### config.mk
export PLATFORM = asap7
export DESIGN_NAME = i2c_codec_target_flat
export DESIGN_NICKNAME = d
export VERILOG_FILES = /design/src/rtl/i2c_codec_target_if.sv /design/src/rtl/i2c_codec_target.sv /design/src/flat_wrapper.sv
export SDC_FILE = /design/constraint.sdc
export NUM_CORES = 1
export LEC_CHECK = 0
export BUFFER_PORTS_ARGS = -buffer_cell BUFx2_ASAP7_75t_R
export CORE_ASPECT_RATIO = 0.5
export CORE_UTILIZATION = 30
export CORNER = TC
export DETAILED_ROUTE_END_ITERATION = 16
export PLACE_DENSITY = 0.58
export REMOVE_ABC_BUFFERS = 1
export SYNTH_ARGS = -nofsm -noshare
export SYNTH_HDL_FRONTEND = slang
export SYNTH_SLANG_ARGS = --single-unit
export TNS_END_PERCENT = 1
### constraint.sdc
# times in ps, capacitances in fF
create_clock -name clk -period 810 [get_ports clk]
set_clock_uncertainty 5 [all_clocks]
set_input_delay 202.5 -clock clk [delete_from_list [all_inputs] [get_ports clk]]
set_output_delay 202.5 -clock clk [all_outputs]
set_load 5 [all_outputs]
### src/rtl/i2c_codec_target_if.sv
// rtl/i2c_codec_target_if.sv - I2C pins, register write strobe and read port of the codec target
//
// Purpose: bundles the bus pins and datapath-facing signals of i2c_codec_target.
// Ports (slave view, as seen by the target):
//   scl_in, sda_in  in   raw I2C lines (asynchronous)
//   sda_oe          out  1 = pull SDA low
//   wr_valid        out  one-cycle pulse per committed register write
//   wr_addr/wr_data out  register address / 9-bit data of the last write
//   rd_addr         in   register-file read address
//   rd_data         out  regs[rd_addr], combinational
//   busy            out  high between START and STOP
//   addr_err        out  pulses with wr_valid when the register address is out of range
interface i2c_codec_target_if #(
   parameter int AW = 4
);
   logic          scl_in;
   logic          sda_in;
   logic          sda_oe;
   logic          wr_valid;
   logic [6:0]    wr_addr;
   logic [8:0]    wr_data;
   logic [AW-1:0] rd_addr;
   logic [8:0]    rd_data;
   logic          busy;
   logic          addr_err;

   modport slave (
      input  scl_in, sda_in, rd_addr,
      output sda_oe, wr_valid, wr_addr, wr_data, rd_data, busy, addr_err
   );

   modport master (
      output scl_in, sda_in, rd_addr,
      input  sda_oe, wr_valid, wr_addr, wr_data, rd_data, busy, addr_err
   );
endinterface

### src/rtl/i2c_codec_target.sv
// rtl/i2c_codec_target.sv - write-only I2C target with a WM8731-style 9-bit register file
//
// Purpose: accepts START, addr+W, {reg[6:0],d[8]}, d[7:0], STOP frames and
// writes the 9-bit value into a small register file.
// Ports:
//   clk    in  system clock (>= 8x SCL rate)
//   reset  in  synchronous, active-high
//   bus    slave modport of i2c_codec_target_if (I2C pins, write strobe, read port)
module i2c_codec_target #(
   parameter logic [6:0] DEV_ADDR    = 7'h1A,
   parameter int         NUM_REGS    = 16,
   parameter logic [6:0] RESET_REG   = 7'h0F,
   parameter int         SYNC_STAGES = 2
) (
   input logic               clk,
   input logic               reset,
   i2c_codec_target_if.slave bus
);
   localparam int AW = $clog2(NUM_REGS);

   typedef enum logic [3:0] {
      IDLE, ADDR, ACK_A, BYTE1, ACK_1, BYTE2, ACK_2, DONE, IGNORE
   } state_t;

   logic [SYNC_STAGES-1:0] scl_sync, sda_sync;
   logic                   scl_prev, sda_prev;
   logic                   scl_s, sda_s;
   logic                   scl_rise, scl_fall, start_det, stop_det;

   state_t     state, state_n;
   logic [2:0] bit_cnt, bit_cnt_n;
   logic [7:0] shift, shift_n, byte1, byte1_n, byte_n;
   logic       sda_oe, sda_oe_n, busy, busy_n;
   logic       commit, commit_n;
   logic       byte_done, in_data_state;

   logic       wr_valid, addr_err;
   logic [6:0] wr_addr;
   logic [8:0] wr_data;
   logic [8:0] regs [NUM_REGS];

   // Synchronisers reset to 1 so an idle bus is not mistaken for an edge.
   always_ff @(posedge clk) begin
      if (reset) begin
         scl_sync <= '1;
         sda_sync <= '1;
         scl_prev <= 1'b1;
         sda_prev <= 1'b1;
      end else begin
         scl_sync <= {scl_sync[SYNC_STAGES-2:0], bus.scl_in};
         sda_sync <= {sda_sync[SYNC_STAGES-2:0], bus.sda_in};
         scl_prev <= scl_s;
         sda_prev <= sda_s;
      end
   end

   assign scl_s     = scl_sync[SYNC_STAGES-1];
   assign sda_s     = sda_sync[SYNC_STAGES-1];
   assign scl_rise  = scl_s & ~scl_prev;
   assign scl_fall  = ~scl_s & scl_prev;
   assign start_det = scl_s & sda_prev & ~sda_s;
   assign stop_det  = scl_s & ~sda_prev & sda_s;

   assign byte_n        = {shift[6:0], sda_s};
   assign byte_done     = scl_rise && (bit_cnt == 3'd7);
   assign in_data_state = (state == ADDR) || (state == BYTE1) || (state == BYTE2);

   always_ff @(posedge clk) begin
      if (reset) begin
         state   <= IDLE;
         bit_cnt <= 3'd0;
         shift   <= 8'h00;
         byte1   <= 8'h00;
         sda_oe  <= 1'b0;
         busy    <= 1'b0;
         commit  <= 1'b0;
      end else begin
         state   <= state_n;
         bit_cnt <= bit_cnt_n;
         shift   <= shift_n;
         byte1   <= byte1_n;
         sda_oe  <= sda_oe_n;
         busy    <= busy_n;
         commit  <= commit_n;
      end
   end

   always_comb begin
      state_n   = state;
      bit_cnt_n = bit_cnt;
      shift_n   = shift;
      byte1_n   = byte1;
      sda_oe_n  = sda_oe;
      busy_n    = busy;
      commit_n  = 1'b0;
      if (start_det) begin
         state_n   = ADDR;
         bit_cnt_n = 3'd0;
         sda_oe_n  = 1'b0;
         busy_n    = 1'b1;
      end else if (stop_det) begin
         state_n   = IDLE;
         bit_cnt_n = 3'd0;
         sda_oe_n  = 1'b0;
         busy_n    = 1'b0;
      end else begin
         // The 3-bit counter wraps to 0 after the 8th bit, ready for the next byte.
         if (scl_rise && in_data_state) begin
            shift_n   = byte_n;
            bit_cnt_n = bit_cnt + 3'd1;
         end
         case (state)
            ADDR: begin
               if (byte_done) begin
                  state_n = (byte_n[7:1] == DEV_ADDR && !byte_n[0]) ? ACK_A : IGNORE;
               end
            end
            BYTE1: begin
               if (byte_done) begin
                  byte1_n = byte_n;
                  state_n = ACK_1;
               end
            end
            BYTE2: begin
               if (byte_done) begin
                  commit_n = 1'b1;
                  state_n  = ACK_2;
               end
            end
            // ACK: the first scl fall (end of bit 8) pulls SDA, the next fall releases it.
            ACK_A: begin
               if (scl_fall) begin
                  sda_oe_n = ~sda_oe;
                  if (sda_oe) state_n = BYTE1;
               end
            end
            ACK_1: begin
               if (scl_fall) begin
                  sda_oe_n = ~sda_oe;
                  if (sda_oe) state_n = BYTE2;
               end
            end
            ACK_2: begin
               if (scl_fall) begin
                  sda_oe_n = ~sda_oe;
                  if (sda_oe) state_n = DONE;
               end
            end
            default: ;
         endcase
      end
   end

   // shift still holds byte2 here: no scl rise can occur one clk after the commit.
   always_ff @(posedge clk) begin
      if (reset) begin
         wr_valid <= 1'b0;
         wr_addr  <= 7'h00;
         wr_data  <= 9'h000;
         addr_err <= 1'b0;
      end else begin
         wr_valid <= commit;
         addr_err <= 1'b0;
         if (commit) begin
            wr_addr  <= byte1[7:1];
            wr_data  <= {byte1[0], shift};
            addr_err <= (byte1[7:1] != RESET_REG) && (byte1[7:1] >= 7'(NUM_REGS));
         end
      end
   end

   always_ff @(posedge clk) begin
      if (reset) begin
         for (int i = 0; i < NUM_REGS; i++) regs[i] <= 9'h000;
      end else if (wr_valid) begin
         if (wr_addr == RESET_REG) begin
            for (int i = 0; i < NUM_REGS; i++) regs[i] <= 9'h000;
         end else if (wr_addr < 7'(NUM_REGS)) begin
            regs[wr_addr[AW-1:0]] <= wr_data;
         end
      end
   end

   assign bus.sda_oe   = sda_oe;
   assign bus.busy     = busy;
   assign bus.wr_valid = wr_valid;
   assign bus.wr_addr  = wr_addr;
   assign bus.wr_data  = wr_data;
   assign bus.addr_err = addr_err;
   assign bus.rd_data  = regs[bus.rd_addr];
endmodule

### src/flat_wrapper.sv
// flat-port wrapper written by rule: the top's interface ports become plain ports
module i2c_codec_target_flat 
#(
   parameter logic [6:0] DEV_ADDR    = 7'h1A,
   parameter int         NUM_REGS    = 16,
   parameter logic [6:0] RESET_REG   = 7'h0F,
   parameter int         SYNC_STAGES = 2
)
  (clk, reset, bus_scl_in, bus_sda_in, bus_rd_addr, bus_sda_oe, bus_wr_valid, bus_wr_addr, bus_wr_data, bus_rd_data, bus_busy, bus_addr_err);
  i2c_codec_target_if #(.AW(4)) bus_i ();
  input logic clk;
  input logic reset;
  input wire logic [$bits(bus_i.scl_in)-1:0] bus_scl_in;
  input wire logic [$bits(bus_i.sda_in)-1:0] bus_sda_in;
  input wire logic [$bits(bus_i.rd_addr)-1:0] bus_rd_addr;
  output wire logic [$bits(bus_i.sda_oe)-1:0] bus_sda_oe;
  output wire logic [$bits(bus_i.wr_valid)-1:0] bus_wr_valid;
  output wire logic [$bits(bus_i.wr_addr)-1:0] bus_wr_addr;
  output wire logic [$bits(bus_i.wr_data)-1:0] bus_wr_data;
  output wire logic [$bits(bus_i.rd_data)-1:0] bus_rd_data;
  output wire logic [$bits(bus_i.busy)-1:0] bus_busy;
  output wire logic [$bits(bus_i.addr_err)-1:0] bus_addr_err;
  assign bus_i.scl_in = bus_scl_in;
  assign bus_i.sda_in = bus_sda_in;
  assign bus_i.rd_addr = bus_rd_addr;
  assign bus_sda_oe = bus_i.sda_oe;
  assign bus_wr_valid = bus_i.wr_valid;
  assign bus_wr_addr = bus_i.wr_addr;
  assign bus_wr_data = bus_i.wr_data;
  assign bus_rd_data = bus_i.rd_data;
  assign bus_busy = bus_i.busy;
  assign bus_addr_err = bus_i.addr_err;
  i2c_codec_target #(.DEV_ADDR(DEV_ADDR), .NUM_REGS(NUM_REGS), .RESET_REG(RESET_REG), .SYNC_STAGES(SYNC_STAGES)) u_core (.clk(clk), .reset(reset), .bus(bus_i));
endmodule
==> results of run 1 <==
sequential cells by signal (all words and copies together), names as in the netlist:
| signal | flops |
|---|---|
| u_core.shift | 8 |
| u_core.bus.wr_addr | 7 |
| u_core.bus.busy | 1 |
| u_core.bus.sda_oe | 1 |
| u_core.sda_prev | 1 |
| u_core.state | 4 |
| u_core.bus.wr_data | 9 |
| u_core.regs | 135 |
| u_core.byte1 | 8 |
| u_core.bus.addr_err | 1 |
| u_core.scl_prev | 1 |
| u_core.sda_sync | 2 |
| u_core.commit | 1 |
| u_core.bus.wr_valid | 1 |
| u_core.bit_cnt | 3 |
| u_core.scl_sync | 2 |
power breakdown:
group / switching, mW / internal, mW / leakage, nW / total (mW)
combinational: 0.0203 / 0.0129 / 77.7 / 0.0333
sequential: 0.000654 / 0.273 / 40.4 / 0.273
clock: 0.115 / 0.213 / 13.0 / 0.328
total: 0.136 / 0.499 / 131 / 0.635
cells by family (layout without fill, tap and decap cells):
| group | count (synthesis) | count (layout) | share of synthesized area, % |
|---|---|---|---|
| DFF | 185 | 185 | 41.3 |
| xor gates and xnor gates | 2 | 2 | 0.245 |
| AOI/OAI and AO/OA | 286 | 286 | 24.9 |
| and+or+nand+nor | 345 | 345 | 24.3 |
| buffers and inverters | 200 | 185 | 9.27 |
critical path, stage by stage:
cell	delay, ps
BUFx2	41
INVx1	92
NAND2x1	93
OAI22x1	26
AO21x1	26
AO21x1	22
BUFx2	29
layer usage:
layer	up-vias	GRT usage, %	part of all wire (%)
M5	2	1.74	2.4
M6	0	0	0
M3	517	14.7	50
M4	78	1.52	7.6
M2	5282	16.5	40
M1	3458	-	-
M7	-	0	0
stage by stage:
step | hold slack (ps) | power, mW
2_1_floorplan | 40.7 | 0.303
3_3_place_gp | 41.3 | 0.315
3_5_place_dp | 41.2 | 0.315
4_1_cts | 41.1 | 0.637
5_1_grt | 43.7 | 0.645
6_report | 40.9 | 0.635
cell usage after synthesis (all sizes together):
library cell  count
DFFHQN          185
AO221             2
AOI21             1
AND2             18
AO21             32
NAND2            93
AND3             12
INV             104
AND5             11
OR3             177
XOR2              1
OA211            90
OA21             13
OR5               3
AOI211            1
OAI22             7
OR4               4
AND4             11
OAI21           140
NOR2              9
BUF              96
OR2               7
XNOR2             1
final timing paths:
kind / slack, ps / cells after the start / endpoint
setup / recovery: 62 / 7 / bus_rd_data[4]
hold / removal: 41 / 1 / u_core.scl_sync[1]
setup reg to reg: 320 / 6 / u_core.regs[9][7]
hold reg to reg: 41 / 1 / u_core.scl_sync[1]
layout make-up:
cell class              instances  area (µm²)  share of cell area [%]
clock buffers                  28        8.05                    5.76
clock inverters                 4       0.350                   0.251
inverters                     104        4.58                    3.28
multi-input cells             633        64.7                    46.4
flip-flops and latches        185        53.9                    38.6
well taps                     136        3.97                    2.84
repair buffers                 49        4.01                    2.87
==> results.txt, run 1 <==
worst min path class = flip-flop to flip-flop
n_diodes = 0
Final Critical Period = 748 ps
non-filler cells, final = 1139
wl on M2 = 1.23 mm
CTS Sinks = 185
Synth area leader = DFFHQNx1
Clock Latency Late Sink = 82 ps
Overflow after GRT = 0
post-CTS setup buffers = 0
Placement Setup Slack = 68.1 ps
max-slew violations = 0
post-synthesis instance area = 131 µm²
#FFs+latches synth = 185
HP Start = u_core.scl_sync[0]
post-synth top area share = 41.3%
post-layout util = 32.5%
num ports = 37
Post-CTS Hold Fix Bufs = 0
share of cells above drive strength 1 = 22.5%
CTS clk-pin slew, worst paths = 13 ps
TritonCTS clock tree = done
sequential area share after synthesis = 41.3%
DR WL M3 = 1.58 mm
GRT Util Overall = 7.10%
cts bufs inserted = 17
die area = 528 µm²
vias per cell = 8.20
status = finished, final reports clean
Pre-antenna DRT Iters = 4
CTS root buf = BUFx8
unrepaired setup endpoints after global routing = no
GPL Wtd Cong = 0.566
CP Launch Point = bus_rd_addr[1]
CP Capture Type = primary output
Synth warnings = 1
actual slew at the worst max-slew pin = 235 ps
row cnt = 54
library cells used by synthesis = 30
Layout Cell Area excl Fill = 140 µm²
Starting Density = 30.4%
Max clock buf depth = 2
final WL = 3.12 mm
largest net degree at the start of global routing = 77
Final TNS setup = 0 ps
core area = 430 µm²
Initial DRC Count = 283
Startpoint Class = input pin
M4 WL = 237 µm
Inst Count DP = 1107
Worst VDD drop = 1770 µV
Arr. time, crit path = 541 ps
commonest non-fill, non-tap cell in the layout = DFFHQNx1
post_cts resized = 0
hpwl dp = 2.09 mm
post-route ant nets = 0
vias in the first global route = 8238
routed vias = 9337
Die H = 16.8 µm
nets = 998
Hold Violations, Final = 0
Die Span X = 31.5 µm
Power Density = 4540 nW/µm²
PortBufs = 36
Placement Cell Area = 131 µm²
H-tree depth = 4
Routed WL per cell = 2.74 µm
drt drc = 0
Synth Instances = 1018
worst path required time = 603 ps
Syn Area/Cell = 0.128 µm²
fmax = 1340 MHz
Crit Reg-Reg Startpoint = u_core.bus.wr_addr[2]
layout overhead on the synthesized area = 6.77%
top post-synthesis cells by area = DFFHQNx1 (41%), OAI21x1 (12%), OR3x1 (12%)
Setup CP Type = input pin to primary output
final worst path period share = 92.4%
FILL cells = 1874
most frequent cells in the layout = DFFHQNx1 (185), OR3x1 (177), OAI21x1 (140)
global-route wire length before repair = 4.68 mm
final worst slack = 61.7 ps
Slew HR = 26.5%
crit path max fanout = 27
Pleak = 131 nW
setup violators final = 0
Max-Cap Viols = 0
(Power assumes the default switching activity.)
==> run 2: changes to the inputs <==
clock period = 950 ps   (was 810 ps; I/O delays follow)
==> run 2 against run 1 <==
- clock power shrank 20%
- flip-flop and latch count is the same
- critical path depth is the same
- sequential power shrank 15%
- setup slack gained 100 ps
- non-clock buffer count shrank 1
- via count shrank 2.4%
- first-iteration DRC count grew 3.5%
- final cell count shrank 0.18%
- global-route usage shrank 0.28 points
- critical endpoint is now bus_rd_data[8]
- largest cell class unchanged
==> results.txt, run 2 (synthesized netlist as in run 1, its figures left out) <==
row cnt = 54 (unchanged)
Die Span X = 31.5 µm (unchanged)
final WL = 3.01 mm (was 3.12 mm)
cts bufs inserted = 17 (unchanged)
TritonCTS clock tree = done (unchanged)
PortBufs = 36 (unchanged)
CP Launch Point = bus_rd_addr[0] (was bus_rd_addr[1])
GRT Util Overall = 6.82% (was 7.10%)
max-slew violations = 0 (unchanged)
H-tree depth = 4 (unchanged)
max reg flops = 135 (unchanged)
most frequent cells in the layout = DFFHQNx1 (185), OR3x1 (177), OAI21x1 (140) (unchanged)
actual slew at the worst max-slew pin = 270 ps (was 235 ps)
Clock Latency Late Sink = 80 ps (was 82 ps)
status = finished, final reports clean (unchanged)
global-route wire length before repair = 4.53 mm (was 4.68 mm)
post-route ant nets = 0 (unchanged)
Starting Density = 30.4% (unchanged)
Die H = 16.8 µm (unchanged)
post_cts resized = 0 (unchanged)
Initial DRC Count = 293 (was 283)
die area = 528 µm² (unchanged)
Final Critical Period = 787 ps
worst path required time = 708 ps (was 603 ps)
DR WL M3 = 1.52 mm (was 1.58 mm)
wl on M2 = 1.18 mm (was 1.23 mm)
Power Density = 3770 nW/µm² (was 4540 nW/µm²)
Routed WL per cell = 2.65 µm (was 2.74 µm)
hpwl dp = 2.00 mm (was 2.09 mm)
Final TNS setup = 0 ps (unchanged)
Slew HR = 15.8% (was 26.5%)
setup violators final = 0 (unchanged)
Startpoint Class = input pin (unchanged)
core area = 430 µm² (unchanged)
Setup CP Type = input pin to primary output (unchanged)
layout overhead on the synthesized area = 6.05% (was 6.77%)
Hold Violations, Final = 0 (unchanged)
Reg with most FFs = u_core.regs (unchanged)
Arr. time, crit path = 545 ps (was 541 ps)
CP peak stage delay = 64 ps (was 93 ps)
share of cells above drive strength 1 = 22.4% (was 22.5%)
crit path buf inv count = 3 (unchanged)
CTS clk-pin slew, worst paths = 14 ps (was 13 ps)
Overflow after GRT = 0 (unchanged)
num ports = 37 (unchanged)
Max-Cap Viols = 0 (unchanged)
commonest non-fill, non-tap cell in the layout = DFFHQNx1 (unchanged)
Worst VDD drop = 1570 µV (was 1770 µV)
CTS root buf = BUFx8 (unchanged)
CP Capture Type = primary output (unchanged)
Largest regs = u_core.regs x135, u_core.bus.wr_data x9 (unchanged)
Pre-antenna DRT Iters = 4 (unchanged)
worst min path class = flip-flop to flip-flop (unchanged)
GPL Wtd Cong = 0.554 (was 0.566)
unrepaired setup endpoints after global routing = no (unchanged)
Crit Reg-Reg Startpoint = u_core.bus.wr_addr[0] (was u_core.bus.wr_addr[2])
vias per cell = 8.02 (was 8.20)
drt drc = 0 (unchanged)
final worst path period share = 82.8%
n_diodes = 0 (unchanged)
CTS Sinks = 185 (unchanged)
worst path cell trace = BUFx3 > INVx1 > OA211x2 > OR3x1 > AND3x1 > AO21x1 > BUFx2 (was BUFx2 > INVx1 > NAND2x1 > OAI22x1 > AO21x1 > AO21x1 > BUFx2)
Inst Count DP = 1106 (was 1107)
nets = 997 (was 998)
Max clock buf depth = 2 (unchanged)
slowest CP cell = OA211x2 (was NAND2x1)
crit path max fanout = 39 (was 27)
Post-CTS Hold Fix Bufs = 0 (unchanged)
HP Start = u_core.scl_sync[0] (unchanged)
vias in the first global route = 8210 (was 8238)
Pleak = 130 nW (was 131 nW)
largest net degree at the start of global routing = 92 (was 77)
fmax = 1270 MHz
M4 WL = 219 µm (was 237 µm)
non-filler cells, final = 1137 (was 1139)
routed vias = 9116 (was 9337)
post-CTS setup buffers = 0 (unchanged)
Crit path max-delay family = buffers and inverters (unchanged)
==> run 2: final cells by class <==
class	count	area, µm²
Multi-Input combinational cell	633	64.7
Clock buffer	22	6.90
Inverter	104	4.58
Timing Repair Buffer	48	3.69
Clock inverter	9	0.889
Sequential cell	185	53.9
Fill cell	1906	291
Tap cell	136	3.97
==> run 2: layer usage <==
metal	GRT usage, %	up-vias	share of wire (%)
M1	-	3455	-
M2	15.4	5129	39
M7	0	-	0
M6	0	0	0
M5	1.86	0	2.8
M3	14.4	466	51
M4	1.44	66	7.3
==> run 2: stage by stage <==
stage	cell area [µm²]	hold WS [ps]	worst slack (ps)	utilization (%)	power (mW)
6_report	139	40.8	163	32.3	0.523
5_1_grt	139	42.5	146	32.3	0.533
4_1_cts	139	41.1	165	32.3	0.525
3_5_place_dp	131	41.1	166	30.5	0.268
3_3_place_gp	131	41.3	165	30.5	0.268
2_1_floorplan	123	40.7	270	-	0.258
==> run 2: path summary, 6_finish.rpt <==
check,endpoint,slack [ps],depth (start not counted)
worst max register to register,u_core.regs[8][0],416,6
worst max-delay path,bus_rd_data[8],163,7
worst min register to register,u_core.scl_sync[1],41,1
worst min-delay path,u_core.scl_sync[1],41,1
==> run 2: power breakdown <==
group	total, mW	internal (mW)	switching [mW]
clock	0.262	0.161	0.101
sequential	0.233	0.232	0.000549
combinational	0.0280	0.0110	0.0169
total	0.523	0.405	0.119
==> run 3: changes to the inputs <==
ABC_AREA = 1   (was unset)
clock period = 740 ps   (was 950 ps; I/O delays follow)
==> run 3 against run 2 <==
- design area grew 6.1%
- non-clock buffer count grew 7
- die area grew 5.1%
==> results.txt, run 3 <==
Post-CTS Hold Fix Bufs = 0 (unchanged)
FILL cells = 1999 (was 1906)
most frequent cells in the layout = OAI21x1 (185), DFFHQNx1 (185), NAND3x1 (128) (was DFFHQNx1 (185), OR3x1 (177), OAI21x1 (140))
Die Span X = 32.3 µm (was 31.5 µm)
Hold Violations, Final = 0 (unchanged)
post-synth top area share = 39.1% (was 41.3%)
top post-synthesis cells by area = DFFHQNx1 (39%), OAI21x1 (16%), NAND3x1 (15%) (was DFFHQNx1 (41%), OAI21x1 (12%), OR3x1 (12%))
setup violators final = 0 (unchanged)
cts bufs inserted = 17 (unchanged)
Power Density = 4540 nW/µm² (was 3770 nW/µm²)
Inst Count DP = 1096 (was 1106)
Die H = 17.2 µm (was 16.8 µm)
Design Power = 0.669 mW (was 0.523 mW)
#FFs+latches synth = 185 (unchanged)
Setup CP Type = input pin to primary output (unchanged)
library cells used by synthesis = 28 (was 30)
Max clock buf depth = 2 (unchanged)
Synth warnings = 1 (unchanged)
num ports = 37 (unchanged)
final worst path period share = 82.0%
largest net degree at the start of global routing = 63 (was 92)
n_diodes = 0 (unchanged)
CTS root buf = BUFx8 (unchanged)
die area = 555 µm² (was 528 µm²)
share of cells above drive strength 1 = 15.1% (was 22.4%)
Clock Latency Late Sink = 83 ps (was 80 ps)
GRT Util Overall = 6.63% (was 6.82%)
worst min path class = flip-flop to flip-flop (unchanged)
row cnt = 55 (was 54)
vias in the first global route = 8176 (was 8210)
hpwl dp = 1.93 mm (was 2.00 mm)
Syn Area/Cell = 0.141 µm² (was 0.128 µm²)
synth cell count leaders = DFFHQNx1 (185), OAI21x1 (185), NAND3x1 (128) (was DFFHQNx1 (185), OR3x1 (177), OAI21x1 (140))
largest family of logic cells by synthesized area = compound AO/OA/AOI/OAI gates (unchanged)
unrepaired setup endpoints after global routing = no (unchanged)
fmax = 1650 MHz
Worst VDD drop = 2210 µV (was 1570 µV)
status = finished, final reports clean (unchanged)
post_cts resized = 0 (unchanged)
Final TNS setup = 0 ps (unchanged)
Reg with most FFs = u_core.regs (unchanged)
non-filler cells, final = 1128 (was 1137)
actual slew at the worst max-slew pin = 272 ps (was 270 ps)
routed vias = 8745 (was 9116)
Initial DRC Count = 100 (was 293)
Routed WL per cell = 2.64 µm (was 2.65 µm)
Startpoint Class = input pin (unchanged)
layout overhead on the synthesized area = 6.62% (was 6.05%)
post-layout util = 32.7% (was 32.3%)
TritonCTS clock tree = done (unchanged)
CP Capture Type = primary output (unchanged)
Pre-antenna DRT Iters = 4 (unchanged)
simple-gate portion of the synthesized area = 25.0% (was 24.3%)
final WL = 2.98 mm (was 3.01 mm)
compound-cell area share of the yosys netlist = 28.9% (was 24.9%)
wl on M2 = 1.23 mm (was 1.18 mm)
Largest regs = u_core.regs x135, u_core.bus.wr_data x9 (unchanged)
PortBufs = 36 (unchanged)
global-route wire length before repair = 4.59 mm (was 4.53 mm)
drt drc = 0 (unchanged)
nets = 985 (was 997)
Pleak = 127 nW (was 130 nW)
post-CTS setup buffers = 0 (unchanged)
Placement Cell Area = 140 µm² (was 131 µm²)
final hold slack = 40.6 ps (was 40.8 ps)
post-route ant nets = 0 (unchanged)
ys flop type = DFFHQNx1 (unchanged)
post-synthesis instance area = 138 µm² (was 131 µm²)
CTS Sinks = 185 (unchanged)
asr flop ratio synth = 0% (unchanged)
adder-cell share of the synthesized area = 0% (unchanged)
Synth Instances = 976 (was 1018)
GPL Wtd Cong = 0.551 (was 0.554)
Max-Cap Viols = 0 (unchanged)
max-slew violations = 0 (unchanged)
worst path required time = 550 ps (was 708 ps)
Final Critical Period = 607 ps
DR WL M3 = 1.53 mm (was 1.52 mm)
Layout Cell Area excl Fill = 147 µm² (was 139 µm²)
CTS clk-pin slew, worst paths = 13 ps (was 14 ps)
post-synthesis xor/xnor area fraction = 0.116% (was 0.245%)
crit path max fanout = 44 (was 39)
H-tree depth = 4 (unchanged)
Starting Density = 30.7% (was 30.4%)
core area = 450 µm² (was 430 µm²)
Placement Setup Slack = 134 ps (was 166 ps)
Synth area leader = DFFHQNx1 (unchanged)
vias per cell = 7.75 (was 8.02)
Overflow after GRT = 0 (unchanged)
final worst slack = 133 ps (was 163 ps)
M4 WL = 179 µm (was 219 µm)
max reg flops = 135 (unchanged)
sequential area share after synthesis = 39.1% (was 41.3%)
Slew HR = 15.1% (was 15.8%)
Arr. time, crit path = 417 ps (was 545 ps)
-- run 3: power breakdown --
group          total (mW)  internal, mW  switching [mW]
Combinational      0.0507        0.0173          0.0334
Clock               0.317         0.185           0.132
Sequential          0.301         0.299         0.00152
-- run 3: routing by layer --
layer / up-vias / track usage (%)
M1: 3359 / -
M2: 5002 / 15.6
M3: 330 / 13.8
M4: 52 / 1.54
M5: 2 / 1.14
M6: 0 / 0
M7: - / 0
-- run 3: path summary, 6_finish.rpt --
check             cells after the start  slack (ps)             startpoint                  to
setup / recovery                      9         133         bus_rd_addr[1]      bus_rd_data[4]
hold / removal                        1          41     u_core.sda_sync[0]  u_core.sda_sync[1]
setup reg to reg                      5         276  u_core.bus.wr_addr[0]   u_core.regs[2][1]
hold reg to reg                       1          41     u_core.sda_sync[0]  u_core.sda_sync[1]
-- run 3: cell type report --
| type | instances | area, µm² | share of cell area, % |
|---|---|---|---|
| well taps | 138 | 4.02 | 2.73 |
| multi-input cells | 654 | 74.5 | 50.6 |
| repair buffers | 55 | 4.40 | 2.99 |
| inverters | 64 | 2.87 | 1.95 |
| clock buffers | 24 | 6.34 | 4.31 |
| clock inverters | 8 | 1.09 | 0.743 |
| flip-flops and latches | 185 | 53.9 | 36.6 |
-- run 3: cells by family after synthesis --
family	after synthesis
xor gates and xnor gates	1
and+or+nand+nor	284
DFF	185
AOI/OAI and AO/OA	369
buffers and inverters	137
-- run 3: critical path, cell delays in order --
cell,delay (ps)
BUFx2,15
INVx1,8
BUFx3,51
OR3x1,46
AND2x2,21
AOI21x1,15
OAI21x1,22
OAI21x1,11
BUFx2,30
